`config.mk`:
```
export PLATFORM = asap7
export DESIGN_NAME = vga_sync_gen
export DESIGN_NICKNAME = d
export VERILOG_FILES = /design/src/rtl/vga_sync_gen.sv
export SDC_FILE = /design/constraint.sdc
export NUM_CORES = 1
export LEC_CHECK = 0
export ABC_AREA = 1
export BUFFER_PORTS_ARGS = -buffer_cell BUFx2_ASAP7_75t_R
export CAP_MARGIN = 20
export CORE_AREA = 3 3 12.8 8.2
export CORNER = TC
export CTS_BUF_LIST = BUFx4_ASAP7_75t_R
export DETAILED_ROUTE_END_ITERATION = 12
export DIE_AREA = 0 0 15.8 11.2
export GPL_ROUTABILITY_DRIVEN = 0
export HOLD_SLACK_MARGIN = 15.0
export MAX_ROUTING_LAYER = M5
export PLACE_DENSITY = 0.78
export SLEW_MARGIN = 20
export SYNTH_ARGS = -nofsm -noshare
export SYNTH_HDL_FRONTEND = slang
export SYNTH_SLANG_ARGS = --single-unit
```
`constraint.sdc`:
```
# times in ps, capacitances in fF
create_clock -name clk -period 228 [get_ports clk]
set_input_delay 45.6 -clock clk [delete_from_list [all_inputs] [get_ports clk]]
set_output_delay 45.6 -clock clk [all_outputs]
set_load 2 [all_outputs]
```
`src/rtl/vga_sync_gen.sv`:
```
// ============================================================================
// Module      : vga_sync_gen
// Description : Raster timing source for an 800x480 panel/DAC path.
//               Free-running horizontal/vertical pixel counters are exported
//               undelayed (vga_h / vga_v / frame_start) so a downstream frame
//               store can fetch pixels. hsync / vsync / de are decoded from the
//               same counters and pushed through a PIPE_DELAY-deep register
//               line so they line up with the registered pixel that the frame
//               store returns.
// Optional    : VGA_SYNC_FRAME_COUNT_EN - when defined, frame_count counts
//               completed frames (16-bit, wrapping). When undefined,
//               frame_count is tied to zero and no counter is built.
// Ports       :
//   clk          in   1   pixel clock
//   reset        in   1   synchronous, active-high reset
//   vga_h        out  11  horizontal count 0..H_TOTAL-1 (undelayed)
//   vga_v        out  11  vertical count 0..V_TOTAL-1 (undelayed)
//   frame_start  out  1   high while vga_h==0 && vga_v==0 (undelayed)
//   hsync        out  1   horizontal sync, HS_POL active, PIPE_DELAY late
//   vsync        out  1   vertical sync, VS_POL active, PIPE_DELAY late
//   de           out  1   display enable, PIPE_DELAY late
//   frame_count  out  16  completed-frame counter (optional, else 0)
// Revision    : 1.0 - initial release
// ============================================================================
`default_nettype none

module vga_sync_gen #(
  parameter int H_ACTIVE   = 800,
  parameter int H_FP       = 40,
  parameter int H_SYNC     = 128,
  parameter int H_BP       = 88,
  parameter int V_ACTIVE   = 480,
  parameter int V_FP       = 13,
  parameter int V_SYNC     = 3,
  parameter int V_BP       = 29,
  parameter bit HS_POL     = 1'b0,
  parameter bit VS_POL     = 1'b0,
  parameter int PIPE_DELAY = 2
) (
  input  logic        clk,
  input  logic        reset,
  output logic [10:0] vga_h,
  output logic [10:0] vga_v,
  output logic        frame_start,
  output logic        hsync,
  output logic        vsync,
  output logic        de,
  output logic [15:0] frame_count
);

  // --------------------------------------------------------------------------
  // Timing constants (11-bit so every compare is a plain unsigned compare)
  // --------------------------------------------------------------------------
  localparam int c_H_TOTAL_I = H_ACTIVE + H_FP + H_SYNC + H_BP;
  localparam int c_V_TOTAL_I = V_ACTIVE + V_FP + V_SYNC + V_BP;

  localparam logic [10:0] c_H_LAST   = 11'(c_H_TOTAL_I - 1);
  localparam logic [10:0] c_V_LAST   = 11'(c_V_TOTAL_I - 1);
  localparam logic [10:0] c_H_ACT    = 11'(H_ACTIVE);
  localparam logic [10:0] c_V_ACT    = 11'(V_ACTIVE);
  localparam logic [10:0] c_HS_BEG   = 11'(H_ACTIVE + H_FP);
  localparam logic [10:0] c_HS_END   = 11'(H_ACTIVE + H_FP + H_SYNC);
  localparam logic [10:0] c_VS_BEG   = 11'(V_ACTIVE + V_FP);
  localparam logic [10:0] c_VS_END   = 11'(V_ACTIVE + V_FP + V_SYNC);

  // Delay-line word is {hsync level, vsync level, de}; idle is sync inactive.
  localparam logic [2:0]  c_DL_IDLE  = {~HS_POL, ~VS_POL, 1'b0};

  // --------------------------------------------------------------------------
  // Elaboration-time parameter checks
  // --------------------------------------------------------------------------
  if ((PIPE_DELAY < 1) || (PIPE_DELAY > 4)) begin : g_chk_pipe_delay
    $error("vga_sync_gen: PIPE_DELAY must be in 1..4");
  end

  if ((c_H_TOTAL_I >= 2048) || (c_V_TOTAL_I >= 2048)) begin : g_chk_totals
    $error("vga_sync_gen: H/V totals must stay below 2048");
  end

  // --------------------------------------------------------------------------
  // Pixel / line counters
  // --------------------------------------------------------------------------
  logic [10:0] r_h;
  logic [10:0] r_v;
  logic        w_h_last;
  logic        w_v_last;

  assign w_h_last = (r_h == c_H_LAST);
  assign w_v_last = (r_v == c_V_LAST);

  always_ff @(posedge clk) begin
    if (reset) begin
      r_h <= 11'd0;
      r_v <= 11'd0;
    end else if (w_h_last) begin
      // End of line: h wraps and v advances on the same edge.
      r_h <= 11'd0;
      r_v <= w_v_last ? 11'd0 : (r_v + 11'd1);
    end else begin
      r_h <= r_h + 11'd1;
    end
  end

  assign vga_h       = r_h;
  assign vga_v       = r_v;
  // Decoded straight from the counters, so it is also high throughout reset.
  assign frame_start = (r_h == 11'd0) && (r_v == 11'd0);

  // --------------------------------------------------------------------------
  // Raw decode of the current counter values
  // --------------------------------------------------------------------------
  logic       w_hs_raw;
  logic       w_vs_raw;
  logic       w_de_raw;
  logic [2:0] w_dl_in;

  assign w_hs_raw = (r_h >= c_HS_BEG) && (r_h < c_HS_END);
  assign w_vs_raw = (r_v >= c_VS_BEG) && (r_v < c_VS_END);
  assign w_de_raw = (r_h < c_H_ACT) && (r_v < c_V_ACT);

  // Polarity is applied before the delay line so the outputs are pure flops.
  assign w_dl_in  = {(w_hs_raw ? HS_POL : ~HS_POL),
                     (w_vs_raw ? VS_POL : ~VS_POL),
                     w_de_raw};

  // --------------------------------------------------------------------------
  // Alignment delay line: stage k holds the decode from k+1 clocks ago
  // --------------------------------------------------------------------------
  logic [2:0] r_dl [PIPE_DELAY];

  always_ff @(posedge clk) begin
    if (reset) begin
      for (int k = 0; k < PIPE_DELAY; k++) begin
        r_dl[k] <= c_DL_IDLE;
      end
    end else begin
      r_dl[0] <= w_dl_in;
      for (int k = 1; k < PIPE_DELAY; k++) begin
        r_dl[k] <= r_dl[k-1];
      end
    end
  end

  assign hsync = r_dl[PIPE_DELAY-1][2];
  assign vsync = r_dl[PIPE_DELAY-1][1];
  assign de    = r_dl[PIPE_DELAY-1][0];

  // --------------------------------------------------------------------------
  // Optional completed-frame counter
  // --------------------------------------------------------------------------
`ifdef VGA_SYNC_FRAME_COUNT_EN
  logic [15:0] r_frame_count;

  always_ff @(posedge clk) begin
    if (reset) begin
      r_frame_count <= 16'h0000;
    end else if (w_h_last && w_v_last) begin
      // Counts on the edge where both counters return to 0; wraps at 0xFFFF.
      r_frame_count <= r_frame_count + 16'd1;
    end
  end

  assign frame_count = r_frame_count;
`else
  assign frame_count = 16'h0000;
`endif

endmodule

`default_nettype wire
```
==> results of run 1 <==
-- layout make-up --
class | instances | area (um2) | share of cell area [%]
clock buffers | 3 | 0.306 | 0.949
inverters | 34 | 1.74 | 5.37
tie cells | 16 | 0.700 | 2.17
clock inverters | 1 | 0.0729 | 0.226
repair buffers | 87 | 7.80 | 24.2
multi-input cells | 109 | 12.5 | 38.6
well taps | 36 | 1.05 | 3.25
flip-flops and latches | 28 | 8.16 | 25.3
-- cells in the mapped netlist (all sizes together) (2+ instances only) --
cell / instances
NAND3: 6
NOR3: 2
NAND2: 20
XOR2: 3
NOR2: 27
AND2: 6
AND3: 13
OA21: 5
DFFHQN: 28
AND4: 3
AOI21: 5
AO21: 7
INV: 34
BUF: 20
OAI21: 5
-- flip-flops by register name (all words and copies together), names as in the netlist --
name and cells:
vga_v 11, r_dl 6, vga_h 11
-- power by group --
group | switching (mW) | internal (mW)
Combinational | 0.0165 | 0.0128
Clock | 0.0462 | 0.0260
Sequential | 0.000803 | 0.146
Total | 0.0635 | 0.184
-- path summary, 6_finish.rpt --
| check | slack, ps | end | start | cells after the start |
|---|---|---|---|---|
| worst max-delay path | -64 | frame_start | vga_h[3] | 5 |
| worst min-delay path | 17 | r_dl[0][3] | reset | 3 |
| worst max register to register | -5 | vga_h[5] | vga_h[3] | 8 |
| worst min register to register | 42 | r_dl[0][5] | r_dl[0][2] | 1 |
-- critical path: stages (launching register included) --
cell and delay (ps):
DFFHQNx1 61, BUFx3 23, AND3x1 28, AND3x1 26, AND4x1 30, BUFx3 21
-- layer usage --
metal	vias up	GRT usage, %
M7	-	-
M1	732	-
M6	0	-
M3	115	7.12
M2	908	6.71
M5	0	0.874
M4	24	2.34
-- cells by family (layout without fill, tap and decap cells) --
logic type             count (synthesis)  count (layout)  share of synthesized area [%]
AND/OR/NAND/NOR                       81              82                           37.3
buffers and inverters                 54             125                           13.7
flip-flops                            28              28                           35.4
AO/OA/AOI/OAI                         24              24                           11.3
XOR/XNOR                               3               3                           2.09
other                                  1              16                          0.190
-- metrics by stage --
| step | total power [mW] | cell area, um2 |
|---|---|---|
| floorplan | 0.175 | 23.9 |
| global placement | 0.177 | 27.5 |
| detailed placement | 0.177 | 27.5 |
| CTS | 0.246 | 29.5 |
| global route | 0.254 | 32.3 |
| finish | 0.248 | 32.3 |
-- repair_timing --
action / in CTS / in global routing
hold buffers: 1 / 0
endpoints found under the setup margin: 13 / 27
pin swaps: 2 / 11
setup buffers: 13 / 24
hold endpoints to repair: 2 / 0
resized for setup: 16 / 22
gates cloned: 1 / 0
==> flow_summary.toml, run 1 <==
[status]
status = "finished, violations left"
failed_checks = "setup timing"

[place]
numPortBuffers = 27
post-place-cells = 274
dp_hpwl_um = 423
post-place-ws_ps = -4.08

[synthesis]
ys.flop_type = "DFFHQNx1"
ys_ff_latch = 28
synthArstFlopShare_pct = 0
synth_warnings = 1
synthCells = 191
synth.avg_cell_area_um2 = 0.121
synthesis.area_um2 = 23.1
ys_seq_area_share_pct = 35.4
yosys-top-cells-area = "DFFHQNx1 (35%), NOR2x1 (7.2%), NAND2x1 (6.1%), INVx1 (5.9%), BUFx2 (5.7%)"
synth_largest_area_cell = "DFFHQNx1"
synth_cell_types = 29
synth_top_area_share_pct = 35.4

[global_route]
gr-usage-all-layers_pct = 4.56
grt_pass1_wl_um = 791
grt_pass1_vias = 1603
grt-ovfl-total = 0
grt_max_degree = 17

[final_layout]
fillCellCount = 210
final_core_util_pct = 68.0
n_antenna_cell = 0
final_common_cell = "BUFx3"
final_layout_size_suffix_gt1_share_pct = 50.7
final_cell_mix = "BUFx3 (60), DFFHQNx1 (28), INVx1 (22), BUFx2 (19), NOR2x1 (17)"
nets = 281
layout.cells.non_filler = 314
area_growth_pct = 39.9

[setup_path]
cp.required_ps = 182
cp-start-kind = "flop"
crit_path_max_fanout = 2
endpoint_kind = "primary output"
cp.arrival_ps = 246
critPathKind = "reg -> out"

[timing]
setup_slack_ps = -63.5
tightest_slew_ps = 49.2
hold_violations = 0
fin_setup_tns_ps = -90.2
min_period_over_period_pct = 128
max_freq_mhz = 3430
min_period_ps = 292
setup_viol = 11
finalMaxSlewViolations = 0
finalClockSkew_ps = 4.45
hold_slack_ps = 17.3
rsz0062_at_grt = "yes"
slew_headroom_pct = 84.6

[clocking]
cts.root.buffer_cell = "BUFx4"
cts_buffers = 3
cts_tree = "done"
cts_htree_levels = 1
cts_buffer_depth = 2
path_clk_slew_ps = 31
cts_sinks = 28
clk_latency_ps = 57

[die]
io-pin-count = 44
core_area_um2 = 47.5
fp.dieH_um = 11.2
dieArea_um2 = 177
fp-row-count = 18
initial_core_util_pct = 48.6
die_w_um = 15.8

[detailed_routing]
m3_length_um = 299
route.m4.wl_um = 79
wirelength_um = 582
ant_nets = 0
viasPerCell = 5.67
wl_per_cell_um = 1.85
dr.pass1.iters = 3
maxUsedRoutingLayer = "M5"
drc = 0
via_count = 1779
drt_iter0_drc = 26
wl_m2_um = 185

[worst_hold_path]
hold_class = "in -> reg"

[power_and_ir_drop]
ir_drop_mv = 4.13
p_leak_nw = 37.4
powerDensity_nw_per_um2 = 7680

[flow_run]
drv_cap = 0
No activity file was read; power rests on OpenSTA's default activity.
==> run 2, diff against run 1 <==
--- a/config.mk
+++ b/config.mk
@@ -8,11 +8,11 @@
 export ABC_AREA = 1
 export BUFFER_PORTS_ARGS = -buffer_cell BUFx2_ASAP7_75t_R
 export CAP_MARGIN = 20
-export CORE_AREA = 3 3 12.8 8.2
+export CORE_AREA = 3 3 9.4 10.8
 export CORNER = TC
 export CTS_BUF_LIST = BUFx4_ASAP7_75t_R
 export DETAILED_ROUTE_END_ITERATION = 12
-export DIE_AREA = 0 0 15.8 11.2
+export DIE_AREA = 0 0 12.4 13.8
 export GPL_ROUTABILITY_DRIVEN = 0
 export HOLD_SLACK_MARGIN = 15.0
 export MAX_ROUTING_LAYER = M5
==> run 2 against run 1 <==
  * The flow still finishes with violations (setup timing)
  * Sequential power barely moved
  * Clock-buffer cell count did not move
  * Final area rose by 0.36%
  * Clock skew fell by 1.3 ps
  * Sequential cell count did not move
  * Hold slack improved by 5.5 ps
  * Global-route usage rose by 0.13 points
  * Non-clock buffer count fell by 8
==> flow_summary.toml, run 2 (same netlist as run 1, synthesis figures left out) <==
[detailed_routing]
drc = 0
viasPerCell = 5.36
wl_m2_um = 185
dr.pass1.iters = 2
via_count = 1741
ant_nets = 0
wirelength_um = 540
route.m4.wl_um = 74
drt_iter0_drc = 17
m3_length_um = 263
wl_per_cell_um = 1.66

[final_layout]
final_common_cell = "BUFx3"
nets = 273
fillCellCount = 243
n_antenna_cell = 0
layout.cells.non_filler = 325
final_cell_mix = "BUFx3 (44), DFFHQNx1 (27), INVx1 (21), BUFx2 (20), NOR2x1 (19)"
area_growth_pct = 40.5
final_layout_size_suffix_gt1_share_pct = 49.1
final_core_util_pct = 67.3

[setup_path]
cp-start-kind = "flop"
endpoint_kind = "primary output"
critPathKind = "reg -> out"
cp.arrival_ps = 238
cp.required_ps = 182
crit_path_max_fanout = 2

[place]
numPortBuffers = 27
dp_hpwl_um = 398
post-place-cells = 294
post-place-ws_ps = -9.96

[clocking]
clk_latency_ps = 55
cts_buffers = 3
cts_sinks = 28
cts.root.buffer_cell = "BUFx4"
path_clk_slew_ps = 27
cts_htree_levels = 1
cts_tree = "done"
cts_buffer_depth = 2

[timing]
hold_violations = 0
finalMaxSlewViolations = 0
setup_viol = 13
rsz0062_at_grt = "yes"
setup_slack_ps = -55.3
slew_headroom_pct = 77.2
max_freq_mhz = 3530
finalClockSkew_ps = 3.16
tightest_slew_ps = 73.0
min_period_ps = 283
min_period_over_period_pct = 124

[die]
dieArea_um2 = 171
die_w_um = 12.4
fp-row-count = 28
io-pin-count = 44
initial_core_util_pct = 47.9
core_area_um2 = 48.2
fp.dieH_um = 13.8

[power_and_ir_drop]
ir_drop_mv = 2.35
power_mw = 0.241
p_leak_nw = 37.2
powerDensity_nw_per_um2 = 7430

[global_route]
grt-ovfl-total = 0
grt_pass1_wl_um = 790
gr-usage-all-layers_pct = 4.69
grt_pass1_vias = 1607
grt_max_degree = 15

[status]
failed_checks = "setup timing"
status = "finished, violations left"

[worst_hold_path]
hold_class = "in -> reg"

[flow_run]
drv_cap = 0
-- run 2: stage by stage --
stage	TNS [ps]	hold WS [ps]	cell area, um2
after floorplan	-118	41.1	23.9
after global placement	-30.0	45.9	28.1
after detailed placement	-58.4	46.4	28.1
after CTS	-69.9	21.9	30.3
after global routing	-268	23.4	32.4
final	-125	22.8	32.4
-- run 2: path summary, 6_finish.rpt --
path	start	to	slack, ps	cells past startpoint
worst max-delay path	vga_h[2]	frame_start	-55	5
worst min-delay path	reset	r_dl[0][3]	23	3
worst max register to register	vga_h[2]	vga_v[7]	-11	8
worst min register to register	r_dl[0][2]	r_dl[0][5]	45	1
-- run 2: area by class of cell --
type / instances / area, um2 / share of cell area (%)
flip-flops and latches: 28 / 8.18 / 25.2
well taps: 56 / 1.63 / 5.04
inverters: 34 / 1.78 / 5.49
repair buffers: 79 / 7.46 / 23.0
clock buffers: 3 / 0.306 / 0.945
multi-input cells: 109 / 12.3 / 38.1
tie cells: 16 / 0.700 / 2.16
-- run 2: repair_timing --
item                       4_1_cts  5_1_grt
gates resized for setup         19       29
pin swaps                        5       18
hold buffers                     1        0
hold endpoints to repair         2        0
setup endpoints to repair       17       32
cloned                           1        0
setup buffers                   16       16
-- run 2: worst max-delay path, cell delays in order (launching register included) --
cell	delay [ps]
DFFHQNx1	58
BUFx3	22
AND3x1	26
AND3x1	26
AND4x1	30
BUFx3	20
-- run 2: report_power, final --
| part | internal, mW | total [mW] | switching, mW |
|---|---|---|---|
| combinational | 0.0126 | 0.0289 | 0.0163 |
| clock | 0.0242 | 0.0649 | 0.0407 |
| sequential | 0.146 | 0.147 | 0.00108 |
| total | 0.183 | 0.241 | 0.0580 |
-- run 2: layer usage --
| metal | vias up | part of all wire (%) | GRT usage [%] |
|---|---|---|---|
| M2 | 911 | 34 | 6.57 |
| M5 | 0 | 2.8 | 1.27 |
| M6 | 0 | 0 | - |
| M1 | 715 | - | - |
| M7 | - | 0 | - |
| M3 | 94 | 49 | 7.26 |
| M4 | 21 | 14 | 2.49 |
